### src/rtl/laser_search_sched.sv
// laser_search_sched: sequencing controller for the two-circle laser coverage search.
// Runs an alternating grid sweep. Each sweep moves one circle over all 256 grid
// positions while the other circle stays at its best position. Coverage of the
// point buffer is counted with a built-in distance datapath. The best centre
// pair is kept, and DONE pulses when a full pass brings no improvement or when
// MAX_PASS passes have run.
// Optional feature: define LASER_EARLY_EXIT_EN to finish as soon as one pair
// covers every point.

module laser_search_sched #(
    parameter int NPTS     = 40,
    parameter int R2       = 16,
    parameter int MAX_PASS = 8,
    parameter int INIT_C1X = 0,
    parameter int INIT_C1Y = 0,
    parameter int INIT_C2X = 0,
    parameter int INIT_C2Y = 0
) (
    input  logic       CLK,
    input  logic       RST,
    input  logic       start,
    output logic [5:0] pt_addr,
    input  logic [3:0] pt_x,
    input  logic [3:0] pt_y,
    output logic       busy,
    output logic [3:0] C1X,
    output logic [3:0] C1Y,
    output logic [3:0] C2X,
    output logic [3:0] C2Y,
    output logic [5:0] best_cnt,
    output logic       DONE
);

    typedef enum logic [2:0] {
        S_IDLE,
        S_EVAL,
        S_DRAIN,
        S_CMP,
        S_SWAP,
        S_FIN
    } state_t;

    typedef enum logic {
        SWEEP_C1,
        SWEEP_C2
    } sweep_t;

    localparam logic [5:0] LAST_ADDR = 6'(NPTS - 1);
    localparam logic [8:0] R2_LIM    = 9'(R2);
    localparam logic [7:0] LAST_PASS = 8'(MAX_PASS);
    localparam logic [3:0] I_C1X     = 4'(INIT_C1X);
    localparam logic [3:0] I_C1Y     = 4'(INIT_C1Y);
    localparam logic [3:0] I_C2X     = 4'(INIT_C2X);
    localparam logic [3:0] I_C2Y     = 4'(INIT_C2Y);
`ifdef LASER_EARLY_EXIT_EN
    localparam logic [5:0] FULL_CNT  = 6'(NPTS);
`endif

    state_t      state_q, state_d;
    sweep_t      sweep_q, sweep_d;
    logic [7:0]  pass_q, pass_d;
    logic [7:0]  cand_q, cand_d;
    logic [5:0]  pass_start_q, pass_start_d;
    logic [5:0]  cur_cnt_q, cur_cnt_d;
    logic [5:0]  pt_addr_q, pt_addr_d;
    logic [3:0]  c1x_q, c1x_d, c1y_q, c1y_d;
    logic [3:0]  c2x_q, c2x_d, c2y_q, c2y_d;
    logic [5:0]  best_cnt_q, best_cnt_d;
    logic        busy_q, busy_d;
    logic        done_q, done_d;

    logic [3:0]  eval_c1x, eval_c1y, eval_c2x, eval_c2y;
    logic        pt_hit;
    logic        acc_en;
    logic        early_exit;

    // True when point (px,py) lies inside the circle centred at (cx,cy).
    function automatic logic in_circle(input logic [3:0] px, input logic [3:0] py,
                                       input logic [3:0] cx, input logic [3:0] cy);
        logic [3:0] dx;
        logic [3:0] dy;
        logic [7:0] dx2;
        logic [7:0] dy2;
        logic [8:0] d2;
        dx  = (px >= cx) ? (px - cx) : (cx - px);
        dy  = (py >= cy) ? (py - cy) : (cy - py);
        dx2 = {4'd0, dx} * {4'd0, dx};
        dy2 = {4'd0, dy} * {4'd0, dy};
        d2  = {1'b0, dx2} + {1'b0, dy2};
        return (d2 <= R2_LIM);
    endfunction

    // Coverage datapath: the swept circle sits at the candidate and the other at its best.
    always_comb begin
        eval_c1x = c1x_q;
        eval_c1y = c1y_q;
        eval_c2x = c2x_q;
        eval_c2y = c2y_q;
        if (sweep_q == SWEEP_C1) begin
            eval_c1x = cand_q[3:0];
            eval_c1y = cand_q[7:4];
        end else begin
            eval_c2x = cand_q[3:0];
            eval_c2y = cand_q[7:4];
        end
        // A point inside both circles is still one covered point.
        pt_hit = in_circle(pt_x, pt_y, eval_c1x, eval_c1y)
               | in_circle(pt_x, pt_y, eval_c2x, eval_c2y);
        // Read data trails the address by one cycle; the first EVAL cycle has
        // nothing to count yet, and DRAIN collects the last point.
        acc_en = ((state_q == S_EVAL) && (pt_addr_q != 6'd0)) || (state_q == S_DRAIN);
    end

    // Next-state and next-output logic for the search sequencer.
    always_comb begin
        // NOTE: every _d defaults to its _q first, so no path through this block can infer a latch.
        state_d      = state_q;
        sweep_d      = sweep_q;
        pass_d       = pass_q;
        cand_d       = cand_q;
        pass_start_d = pass_start_q;
        cur_cnt_d    = cur_cnt_q;
        pt_addr_d    = pt_addr_q;
        c1x_d        = c1x_q;
        c1y_d        = c1y_q;
        c2x_d        = c2x_q;
        c2y_d        = c2y_q;
        best_cnt_d   = best_cnt_q;
        busy_d       = busy_q;
        done_d       = 1'b0;
        early_exit   = 1'b0;

        if (acc_en && pt_hit) begin
            cur_cnt_d = cur_cnt_q + 6'd1;
        end

        case (state_q)
            // FIN has busy low, so a start arriving there is accepted as well.
            S_IDLE, S_FIN: begin
                state_d = S_IDLE;
                if (start) begin
                    state_d      = S_EVAL;
                    busy_d       = 1'b1;
                    c1x_d        = I_C1X;
                    c1y_d        = I_C1Y;
                    c2x_d        = I_C2X;
                    c2y_d        = I_C2Y;
                    best_cnt_d   = 6'd0;
                    sweep_d      = SWEEP_C1;
                    pass_d       = 8'd0;
                    cand_d       = 8'd0;
                    pass_start_d = 6'd0;
                    cur_cnt_d    = 6'd0;
                    pt_addr_d    = 6'd0;
                end
            end

            S_EVAL: begin
                if (pt_addr_q == LAST_ADDR) begin
                    state_d = S_DRAIN;
                end else begin
                    pt_addr_d = pt_addr_q + 6'd1;
                end
            end

            S_DRAIN: begin
                state_d = S_CMP;
            end

            S_CMP: begin
                // Strictly greater: a tie keeps the pair found earlier.
                if (cur_cnt_q > best_cnt_q) begin
                    best_cnt_d = cur_cnt_q;
                    if (sweep_q == SWEEP_C1) begin
                        c1x_d = cand_q[3:0];
                        c1y_d = cand_q[7:4];
                    end else begin
                        c2x_d = cand_q[3:0];
                        c2y_d = cand_q[7:4];
                    end
                end
`ifdef LASER_EARLY_EXIT_EN
                early_exit = (best_cnt_d == FULL_CNT);
`endif
                if (early_exit) begin
                    state_d = S_FIN;
                    busy_d  = 1'b0;
                    done_d  = 1'b1;
                end else if (cand_q != 8'hFF) begin
                    cand_d    = cand_q + 8'd1;
                    cur_cnt_d = 6'd0;
                    pt_addr_d = 6'd0;
                    state_d   = S_EVAL;
                end else begin
                    state_d = S_SWAP;
                end
            end

            S_SWAP: begin
                if (sweep_q == SWEEP_C1) begin
                    sweep_d   = SWEEP_C2;
                    cand_d    = 8'd0;
                    cur_cnt_d = 6'd0;
                    pt_addr_d = 6'd0;
                    state_d   = S_EVAL;
                end else begin
                    pass_d = pass_q + 8'd1;
                    // Converged (no gain over the whole pass) or out of passes.
                    if ((best_cnt_q == pass_start_q) || ((pass_q + 8'd1) == LAST_PASS)) begin
                        state_d = S_FIN;
                        busy_d  = 1'b0;
                        done_d  = 1'b1;
                    end else begin
                        pass_start_d = best_cnt_q;
                        sweep_d      = SWEEP_C1;
                        cand_d       = 8'd0;
                        cur_cnt_d    = 6'd0;
                        pt_addr_d    = 6'd0;
                        state_d      = S_EVAL;
                    end
                end
            end

            default: begin
                state_d = S_IDLE;
            end
        endcase
    end

    // State and registered outputs; a synchronous reset aborts any search in progress.
    always_ff @(posedge CLK) begin
        // NOTE: this design has no memory array, so every flop takes a reset value.
        if (RST) begin
            state_q      <= S_IDLE;
            sweep_q      <= SWEEP_C1;
            pass_q       <= 8'd0;
            cand_q       <= 8'd0;
            pass_start_q <= 6'd0;
            cur_cnt_q    <= 6'd0;
            pt_addr_q    <= 6'd0;
            c1x_q        <= I_C1X;
            c1y_q        <= I_C1Y;
            c2x_q        <= I_C2X;
            c2y_q        <= I_C2Y;
            best_cnt_q   <= 6'd0;
            busy_q       <= 1'b0;
            done_q       <= 1'b0;
        end else begin
            // NOTE: non-blocking assignments so every flop samples the pre-edge values.
            state_q      <= state_d;
            sweep_q      <= sweep_d;
            pass_q       <= pass_d;
            cand_q       <= cand_d;
            pass_start_q <= pass_start_d;
            cur_cnt_q    <= cur_cnt_d;
            pt_addr_q    <= pt_addr_d;
            c1x_q        <= c1x_d;
            c1y_q        <= c1y_d;
            c2x_q        <= c2x_d;
            c2y_q        <= c2y_d;
            best_cnt_q   <= best_cnt_d;
            busy_q       <= busy_d;
            done_q       <= done_d;
        end
    end

    assign pt_addr  = pt_addr_q;
    assign busy     = busy_q;
    assign C1X      = c1x_q;
    assign C1Y      = c1y_q;
    assign C2X      = c2x_q;
    assign C2Y      = c2y_q;
    assign best_cnt = best_cnt_q;
    assign DONE     = done_q;

endmodule

### config.mk
export PLATFORM = ihp-sg13g2
export DESIGN_NAME = laser_search_sched
export DESIGN_NICKNAME = d
export VERILOG_FILES = /design/src/rtl/laser_search_sched.sv
export SDC_FILE = /design/constraint.sdc
export NUM_CORES = 1
export LEC_CHECK = 0
export BUFFER_PORTS_ARGS = -buffer_cell sg13g2_buf_2
export CELL_PAD_IN_SITES_DETAIL_PLACEMENT = 0
export CELL_PAD_IN_SITES_GLOBAL_PLACEMENT = 1
export CORE_MARGIN = 20
export CORE_UTILIZATION = 26
export CTS_CLUSTER_DIAMETER = 30
export DETAILED_ROUTE_END_ITERATION = 10
export PLACE_DENSITY = 0.52
export SYNTH_ARGS = -nofsm -noshare
export SYNTH_HDL_FRONTEND = slang
export SYNTH_SLANG_ARGS = --single-unit
### constraint.sdc
create_clock -name CLK -period 3.5 [get_ports CLK]
set_input_delay 0.175 -clock CLK [delete_from_list [all_inputs] [get_ports CLK]]
set_output_delay 0.175 -clock CLK [all_outputs]
set_load 0.05 [all_outputs]
== Word-level counts from Yosys, hierarchy flattened ==
Cells that the tools add are included.
Storage, ports and cells
  output and inout port bits: 30
  bits in registers: 62
Cells by class
  add/subtract/negate cells: 14
  multiplexer cells: 55
  equal/unequal tests: 18
  order comparisons: 7
  bitwise operators: 3
  $mul: 4
  reductions and logical operators: 19
Operators with widths (count)
  6-bit 2-to-1 mux: 13
  4-bit 2-to-1 mux: 13
  8-bit 2-to-1 mux: 5
  4-bit by 4-bit multiplier with 8-bit output: 4
  4-bit one-hot mux with 2 select lines: 4
  4-bit subtractor: 8
  6-bit one-hot mux with 2 select lines: 2
  6-bit one-hot mux with 4 select lines: 1
  8-bit one-hot mux with 3 select lines: 1
  8-bit by 8-bit adder with 9-bit output: 2
  9-bit by 5-bit <= comparator with 1-bit output (second input constant): 2
  6-bit one-hot mux with 3 select lines: 1
  8-bit by 1-bit adder with 8-bit output (second input constant): 2
  4-bit >= comparator: 4
  8-bit one-hot mux with 2 select lines: 1
  3-bit one-hot mux with 5 select lines: 1
  2-bit != test (second input constant): 7
  6-bit by 1-bit adder with 6-bit output (second input constant): 2
  3-bit 2-to-1 mux: 4
  4-bit AND reduction: 3
  8-bit by 4-bit == test with 1-bit output (second input constant): 1
  8-bit != test (second input constant): 1
  1-bit 2-to-1 mux: 7
  3-bit by 2-bit == test with 1-bit output (second input constant): 2
  other kinds (22): 29

== Longest topological paths before layout ==
Gate-level depths: netlist (run 1).
  word-level depth: 12
  gate-level depth with buffers: 23
  gate-level depth less buffers: 17

== Worst setup path before layout (run 1) ==
No wires, ideal clock.
  path kind: register to register
  from: register c2y_q[0] (netlist: C2Y[0])
  to: register cur_cnt_q[5]
  setup slack: 0.531 ns
  setup time: 0.118 ns
  arrival time: 2.851 ns
  cell stages (with the launch flop): 20
  period minus slack after synthesis: 2.969 ns
  cells stage by stage: dfrbpq_1 nand2b_1 a221oi_1 buf_4 o21ai_1 a221oi_1 mux2_2 nor4_2 nand2_2 mux2_1 buf_2 or3_1 a21oi_1 or3_1 and3_1 a21o_1 nand4_1 a21oi_2 nand3_1 mux2_1
On the way
  word-level cells in the longest chain between the ends: 12
RTL lines
  start: declaration: RTL line 67  | logic [3:0] c2x_q, c2x_d, c2y_q, c2y_d;
  start signal: assignment: RTL line 260  | c2y_q <= c2y_d;
  4-bit 2-to-1 mux (*)
  4-bit subtractor / 4-bit >= comparator (equally long branches): RTL line 86  | dy = (py >= cy) ? (py - cy) : (cy - py);
  4-bit 2-to-1 mux (*): RTL line 86
  4-bit by 4-bit multiplier with 8-bit output (*): RTL line 88  | dy2 = {4'd0, dy} * {4'd0, dy};
  8-bit by 8-bit adder with 9-bit output (*): RTL line 89  | d2 = {1'b0, dx2} + {1'b0, dy2};
  9-bit by 5-bit <= comparator with 1-bit output (*): RTL line 90  | return (d2 <= R2_LIM);
  1-bit bitwise OR (*): RTL line 108  | | in_circle(pt_x, pt_y, eval_c2x, eval_c2y);
  1-bit logical AND (*): RTL line 133  | if (acc_en && pt_hit) begin
  6-bit 2-to-1 mux (*): RTL line 133
  6-bit 2-to-1 mux: RTL line 209  | if ((best_cnt_q == pass_start_q) || ((pass_q + 8'd1) == LAST_PASS)) begin
  6-bit 2-to-1 mux: RTL line 200  | if (sweep_q == SWEEP_C1) begin
  6-bit one-hot mux with 3 select lines (*): RTL line 137  | case (state_q)
  end signal: assignment: RTL line 255  | cur_cnt_q <= cur_cnt_d;
  end: declaration: RTL line 64  | logic [5:0] cur_cnt_q, cur_cnt_d;
Every way passes the cells marked *; elsewhere a longest branch is shown, timed or not.
A chain may end at the register's enable or synchronous reset.

== Worst setup path after layout (run 1) ==
  from: register sweep_q
  to: register cur_cnt_q[5]
On the way
  word-level cells in the longest chain between the ends: 12
RTL lines
  start: declaration: RTL line 60  | sweep_t sweep_q, sweep_d;
  start signal: assignment: RTL line 251  | sweep_q <= sweep_d;
  4-bit 2-to-1 mux (on tied branches)
  4-bit subtractor, or another cell as far along: RTL line 85  | dx = (px >= cx) ? (px - cx) : (cx - px);
  4-bit 2-to-1 mux (on tied branches): RTL line 85, 86
  4-bit by 4-bit multiplier with 8-bit output (on tied branches): RTL line 87, 88
  8-bit by 8-bit adder with 9-bit output: RTL line 89
  9-bit by 5-bit <= comparator with 1-bit output: RTL line 90
  1-bit bitwise OR: RTL line 108
  1-bit logical AND: RTL line 133
  6-bit 2-to-1 mux: RTL line 133
  6-bit 2-to-1 mux: RTL line 209
  6-bit 2-to-1 mux: RTL line 200
  6-bit one-hot mux with 3 select lines (*): RTL line 137
Marked as above.

==> key figures, run 1 <==
Worst hold path
  • Worst hold start: RST
  • Worst Hold End: busy
  • Worst hold path type: primary input to register
  • Hold depth: 2

STA
  • Max transition margin: 0.743
  • Max-fanout violation count: 1
  • Final worst slack: 202 ps
  • Final hold slack: about 55 ps
  • Min Tclk post-route: approximately 3300 ps
  • Final period util: 0.942
  • Setup Viol. Count Final: 0
  • Worst-Margin Slew: around 650 ps
  • Max Slew Vio Count: 0
  • Max Freq: between 0.3 and 0.4 GHz
  • Final Skew: 9.74 ps
  • Final Hold Fails: 0

Floorplanning
  • Starting density of the core: 0.265
  • Well-Tap Cells: 0
  • DIE HEIGHT: 267 µm
  • Die area: roughly 71000 µm²
  • FP Rows: around 60
  • I/O pin count: 41
  • Core footprint: approximately 50000 µm²
  • Die width: roughly 270 µm

Critical path
  • Critical path arrival: approximately 3500 ps
  • R2R cell count: 21
  • Crit Path Class: register to register
  • CP Buf/Inv Count: 4
  • R2R Setup Slk: about 200 ps
  • WP data required: around 3700 ps
  • CP startpoint kind: register
  • Crit-path cells: buf_8 -> buf_16 -> mux2_1 -> a221oi_1 -> a21oi_1 -> a21o_1 -> mux2_1 -> buf_1 -> buf_1 -> nor3_1 -> o21ai_1 -> a21o_1 -> and2_1 -> a22oi_1 -> xor2_1 -> nand3_1 -> a21o_1 -> a21o_2 -> a21oi_2 -> nand3_1 -> mux2_1
  • R2r endpoint: cur_cnt_q[5]
  • CP endpoint kind: register
  • Crit path largest cell delay: 260 ps
  • Critical Path Stages: 21
  • Critical-path top delay cell: mux2_1
  • FF-to-FF Start: sweep_q
  • Kind of cell adding the most delay to the critical path: compound AO/OA/AOI/OAI gates
  • Max FO, Critical Path: 8

Synthesis
  • Yosys warns: 1
  • Post-Synthesis Cell Area: between 10000 and 15000 µm²
  • Top FF cell, synth: dfrbpq_1
  • Post-synthesis average cell area: between 10 and 15 µm²
  • Most frequent cell after synthesis: nor2_1
  • Mapped Cells: about 1.1k
  • Number of synthesized register bits: between 60 and 70
  • Area share of the largest cell type after synthesis: 0.227
  • Post-synthesis sequential area ratio: 0.227
  • Netlist cell types: 41
  • Post-synth top cells: nor2_1 (102), a21oi_1 (78), o21ai_1 (75)
  • Post-synth top area cell: dfrbpq_1
  • Synth top area cells: dfrbpq_1 (23%), nor2_1 (5.5%), a21oi_1 (5.3%)

Outcome
  • Run status: complete, but fails checks
  • Failing checks: fanout limit

GRT
  • Largest net degree at the start of global routing: 17
  • Grt total ovfl: 0
  • Initial antenna violation count: 0
  • First-pass GRT wire length: a little over 50000 µm
  • Gr usage total: 0.0605
  • Via count of the first global-routing pass: 7981

Final layout
  • Inserted Diodes: 0
  • Share of post-route cells with drive strength above 1: 0.109
  • FILL cells: around 3.5k
  • Final Cell Area: 15400 µm²
  • Area delta synth->final: 15.0%
  • Utilization after layout: 0.305
  • Multi-input logic area: around 9000 µm²
  • Reg area: about 3000 µm²
  • Fin nets: about 1.3k
  • Non-filler instance count after layout: 1253

Routing
  • Total Wirelength: about 33000 µm
  • DR iter-0 viols: 309
  • # DRC: 0
  • Via-per-instance ratio: 6.39
  • DRT Pass-1 Iters: 4
  • Per-cell routed wire length: around 27 µm
  • Post-route ant nets: 0
  • Via count: about 8k

Clock tree
  • H-tree Lvls: 4
  • Hold_buf cts: 0
  • Clock slew at reported path FFs: 30 ps
  • Total CTS buffers: 17
  • Clk sink count: slightly above 60
  • TritonCTS clock tree: built
  • Clock latency on the worst-skew pair: about 300 ps
  • Clk buf depth: 2
  • CTS root buf: buf_8

Placed design
  • Detailed Place HPWL: approximately 27000 µm
  • Port buffer count: 40
  • Area post-placement: 14100 µm²
  • DP Worst Slack: -51.7 ps
  • RD Place Congestion: roughly 0.5
  • Cells after DPL: 1191

Run
  • Max Cap Violations: 0

Pwr
  • Pwr dens: approximately 170 nW/µm²
  • Peak ir drop on the vdd network: between 10 and 15 mV
  • P_leak: about 2200 nW
cell type report:
type	instances	area share
Clock buffer	17	0.0488
Sequential cell	62	0.198
Tie cell	62	0.0293
Inverter	35	0.0127
Timing Repair Buffer	212	0.120
Multi-Input combinational cell	863	0.590
Clock inverter	2	0.000708
worst max-delay path by stage:
| stage | from | endpoint | slack, ps |
|---|---|---|---|
| 2_1_floorplan | C2Y[0] | cur_cnt_q[5] | 530 |
| 3_3_place_gp | sweep_q | cur_cnt_q[5] | -50 |
| 3_5_place_dp | sweep_q | cur_cnt_q[5] | -50 |
| 4_1_cts | sweep_q | cur_cnt_q[5] | 10 |
| 5_1_grt | sweep_q | cur_cnt_q[2] | -20 |
| 6_report | sweep_q | cur_cnt_q[5] | 200 |
repair_timing:
| action | in CTS | in global routing |
|---|---|---|
| setup endpoints to repair | 3 | 6 |
| endpoints found under the hold margin | 0 | 0 |
| gates resized for setup | 0 | 42 |
| pin swaps | 2 | 29 |
| gates cloned | 0 | 0 |
| setup buffers | 5 | 38 |
cell usage in the layout, fill, tap and decap left out, types with 6 or more instances in the layout:
cell type and n:
a21o_1 29, nand3_1 59, or3_1 8, nor4_1 15
or2_1 23, nand4_1 16, buf_16 18, nor2_1 100
buf_2 69, o21ai_1 75, xor2_1 13, a22oi_1 54
mux2_1 28, nand2b_1 36, and4_1 12, buf_4 6
and2_1 42, nand3b_1 24, nor2b_1 20, a21oi_1 77
inv_1 34, buf_1 131, xnor2_1 44, a221oi_1 35
nor3_1 24, or4_1 7, dfrbpq_1 61, nand2_1 72
and3_1 13, tiehi 62, mux2_2 6
power breakdown:
group	switching (mW)	internal, mW	total [mW]
sequential	0.0124	0.980	0.992
combinational	0.403	0.284	0.687
clock	0.260	0.684	0.946
registers in the layout, summed over array words and instances, names as in the netlist:
register      cells
C2Y               4
DONE              1
C1X               4
sweep_q           1
pt_addr           6
pass_q            8
C2X               4
C1Y               4
cand_q            8
pass_start_q      6
busy              1
cur_cnt_q         6
best_cnt          6
state_q           3
per-layer routing:
layer	vias up	wire length (µm)	global-route usage
Metal5	-	0	0
Metal4	0	899	0.00229
Metal3	153	14600	0.0962
Metal2	3721	17700	0.149
Metal1	4136	-	-
stage by stage:
stage | setup TNS (ps) | total power [mW]
after global placement | -60.0 | 1.65
final | 0 | 2.63
after CTS | 0 | 2.60
after floorplan | 0 | 1.50
after global routing | -90.7 | 2.75
after detailed placement | -63.7 | 1.64
logic make-up (layout without fill, tap and decap cells):
kind of cell    Yosys count  count (layout)  synth area share
compound gates          276             276             0.219
xor+xnor                 57              57            0.0619
buf+inv                 147             266            0.0983
flops                    62              62             0.227
mux                      36              36            0.0520
other cells               1              62          0.000543
simple gates            494             494             0.341
No activity file was read; power rests on OpenSTA's default activity.
==> run 2: changes to the inputs <==
REMOVE_ABC_BUFFERS = 1   (was not set)
==> key figures, run 2 (synthesis results as in run 1) <==
Outcome
  • Run status: complete, but fails checks
  • Failing checks: fanout limit

Floorplanning
  • Starting density of the core: 0.265 (unchanged)
  • Die width: 267 µm (unchanged)
  • DIE HEIGHT: 267 µm (unchanged)
  • FP Rows: 59 (unchanged)
  • Die area: 71100 µm² (unchanged)
  • I/O pin count: 41 (unchanged)
  • Core footprint: 50400 µm² (unchanged)
  • Well-Tap Cells: 0 (unchanged)

STA
  • Worst-Margin Slew: 644 ps (-1.54 ps)
  • Max-fanout violation count: 1 (unchanged)
  • Final period util: 0.951 (+0.00829)
  • Final Hold Fails: 0 (unchanged)
  • Setup Viol. Count Final: 0 (unchanged)
  • Final hold slack: 180 ps (+125 ps)
  • Min Tclk post-route: 3330 ps (+29.0 ps)
  • Max Slew Vio Count: 0 (unchanged)
  • Max transition margin: 0.743 (about the same)
  • Max Freq: 0.301 GHz (-0.87%)
  • RSZ-0062 raised after global routing: yes
  • Final Skew: 12.7 ps (+2.94 ps)

Critical path
  • FF-to-FF Start: sweep_q
  • Setup crit start: sweep_q
  • WP data required: 3670 ps (about the same)
  • Critical path arrival: 3500 ps (+30 ps)
  • Most frequent CP cell: buf_1
  • Critical-path top delay cell: or4_1
  • Crit-path cells: buf_8 -> buf_2 -> mux2_2 -> buf_1 -> a221oi_1 -> nand3b_1 -> buf_1 -> buf_1 -> and3_1 -> nor4_2 -> or4_1 -> a221oi_1 -> buf_1 -> nand4_1 -> a22oi_1 -> a21o_1 -> nand4_1 -> buf_2 -> buf_2 -> a21o_1 -> xnor2_1 -> nor2_1
  • Crit Path Class: register to register
  • CP endpoint kind: register
  • Max FO, Critical Path: 7 (-1)
  • CP Buf/Inv Count: 8 (+4)
  • Kind of cell adding the most delay to the critical path: simple AND/OR/NAND/NOR gates
  • CP startpoint kind: register
  • Crit path largest cell delay: 260 ps (about the same)

Pwr
  • P_leak: 2230 nW (-0.33%)
  • Peak ir drop on the vdd network: 2.53 mV (-76%)
  • Pwr dens: 171 nW/µm² (about the same)

Final layout
  • Regs by FF count: cand_q: 8 flops, pass_q: 8 flops
  • FILL cells: 3562 (+1.5%)
  • Highest-count cells in the layout ignoring fill and taps: buf_1 (131), nor2_1 (102), a21oi_1 (77)
  • Area delta synth->final: 14.7%
  • Fin nets: 1260 (-0.32%)
  • Commonest non-fill, non-tap cell in the layout: buf_1
  • Share of post-route cells with drive strength above 1: 0.111 (+0.00195)
  • Non-filler instance count after layout: 1249 (-0.32%)
  • Utilization after layout: 0.304 (-0.000756)
  • Inserted Diodes: 0 (unchanged)

Routing
  • Via-per-instance ratio: 6.36 (-0.46%)
  • Via count: 7948 (-0.77%)
  • DRT Pass-1 Iters: 4 (unchanged)
  • Total Wirelength: 33500 µm (+0.68%)
  • DR iter-0 viols: 409 (+32%)
  • # DRC: 0 (unchanged)
  • Per-cell routed wire length: 26.8 µm (+1.0%)
  • Post-route ant nets: 0 (unchanged)

GRT
  • Grt total ovfl: 0 (unchanged)
  • Gr usage total: 0.0605 (about the same)
  • Via count of the first global-routing pass: 7902 (-0.99%)
  • First-pass GRT wire length: 51700 µm (-0.50%)
  • Largest net degree at the start of global routing: 17 (unchanged)
  • Initial antenna violation count: 0 (unchanged)

Placed design
  • Cells after DPL: 1190 (-0.084%)
  • Detailed Place HPWL: 27200 µm (+1.4%)
  • Port buffer count: 40 (unchanged)
  • RD Place Congestion: 0.490 (about the same)

Clock tree
  • Clk buf depth: 2 (unchanged)
  • Total CTS buffers: 17 (unchanged)
  • CTS root buf: buf_8
  • Clock latency on the worst-skew pair: 300 ps (about the same)
  • Clock slew at reported path FFs: 30 ps (about the same)
  • TritonCTS clock tree: built
  • H-tree Lvls: 4 (unchanged)
  • Clk sink count: 62 (unchanged)

Worst hold path
  • Worst hold path type: primary input to register
  • Worst hold start: RST

Run
  • Max Cap Violations: 0 (unchanged)
-- run 2: cell types whose count changed in the layout (fill, tap and decap cells not counted), moves of 2 or more --
cell    before  now
buf_2       69   65
mux2_1      28   23
mux2_2       6   11
nor2_1     100  102
nor2_2       4    2
nor4_1      15   13
nor4_2       4    6
-- run 2: layout make-up --
cell class / count / area [µm²] / share of cell area
repair buffers: 208 / 1790 / 0.117
clock buffers: 17 / 749 / 0.0489
flip-flops and latches: 62 / 3040 / 0.198
tie cells: 62 / 450 / 0.0293
clock inverters: 2 / 10.9 / 0.000710
multi-input cells: 863 / 9090 / 0.593
inverters: 35 / 196 / 0.0128
-- run 2: through the flow --
stage                     total power [mW]  setup WS [ps]  setup TNS [ps]  cell area (µm²)
final                                 2.62            173               0            15300
after global routing                  2.74           -126            -559            15300
after CTS                             2.60          0.347               0            14900
after detailed placement              1.63           -128            -285            14000
after global placement                1.64           -137            -338            14000
after floorplan                       1.43           -587           -3110            12700
-- run 2: final timing paths --
path                            slack [ps]           end  cells after the start
worst min register to register         320          busy                      2
worst max register to register         170  cur_cnt_q[2]                     22
worst min-delay path                   180    state_q[2]                      3
worst max-delay path                   170  cur_cnt_q[2]                     22
-- run 2: report_power, final --
| group | switching [mW] | internal [mW] | total, mW |
|---|---|---|---|
| clock network | 0.267 | 0.684 | 0.953 |
| registers | 0.0152 | 0.980 | 0.995 |
| logic | 0.400 | 0.268 | 0.668 |
-- run 2: worst register-to-register path, stage by stage, from the launching register on --
cell      delay [ps]
dfrbpq_2         240
buf_8            110
buf_2            100
mux2_2           220
buf_1            110
a221oi_1         230
nand3b_1         150
buf_1            100
buf_1             80
and3_1           160
nor4_2            60
or4_1            260
a221oi_1         250
buf_1            120
nand4_1           90
a22oi_1          100
a21o_1            90
nand4_1          250
buf_2            160
buf_2             90
a21o_1           120
xnor2_1           90
nor2_1            50
-- run 2: repair_timing --
| item | 4_1_cts | 5_1_grt |
|---|---|---|
| setup endpoints to repair | 6 | 6 |
| resized for setup | 7 | 46 |
| hold buffers | 0 | 0 |
| setup buffers | 10 | 30 |
| pin swaps | 9 | 29 |
| endpoints found under the hold margin | 0 | 0 |
-- run 2: per-layer routing --
layer   GRT usage  wire length [µm]  up-vias  part of all wire
Metal1          -                 -     4138                 -
Metal2      0.150             17500     3632              0.52
Metal3     0.0962             14800      176              0.44
Metal4   0.000843              1160        2             0.035
Metal5          0                 2        -          0.000060
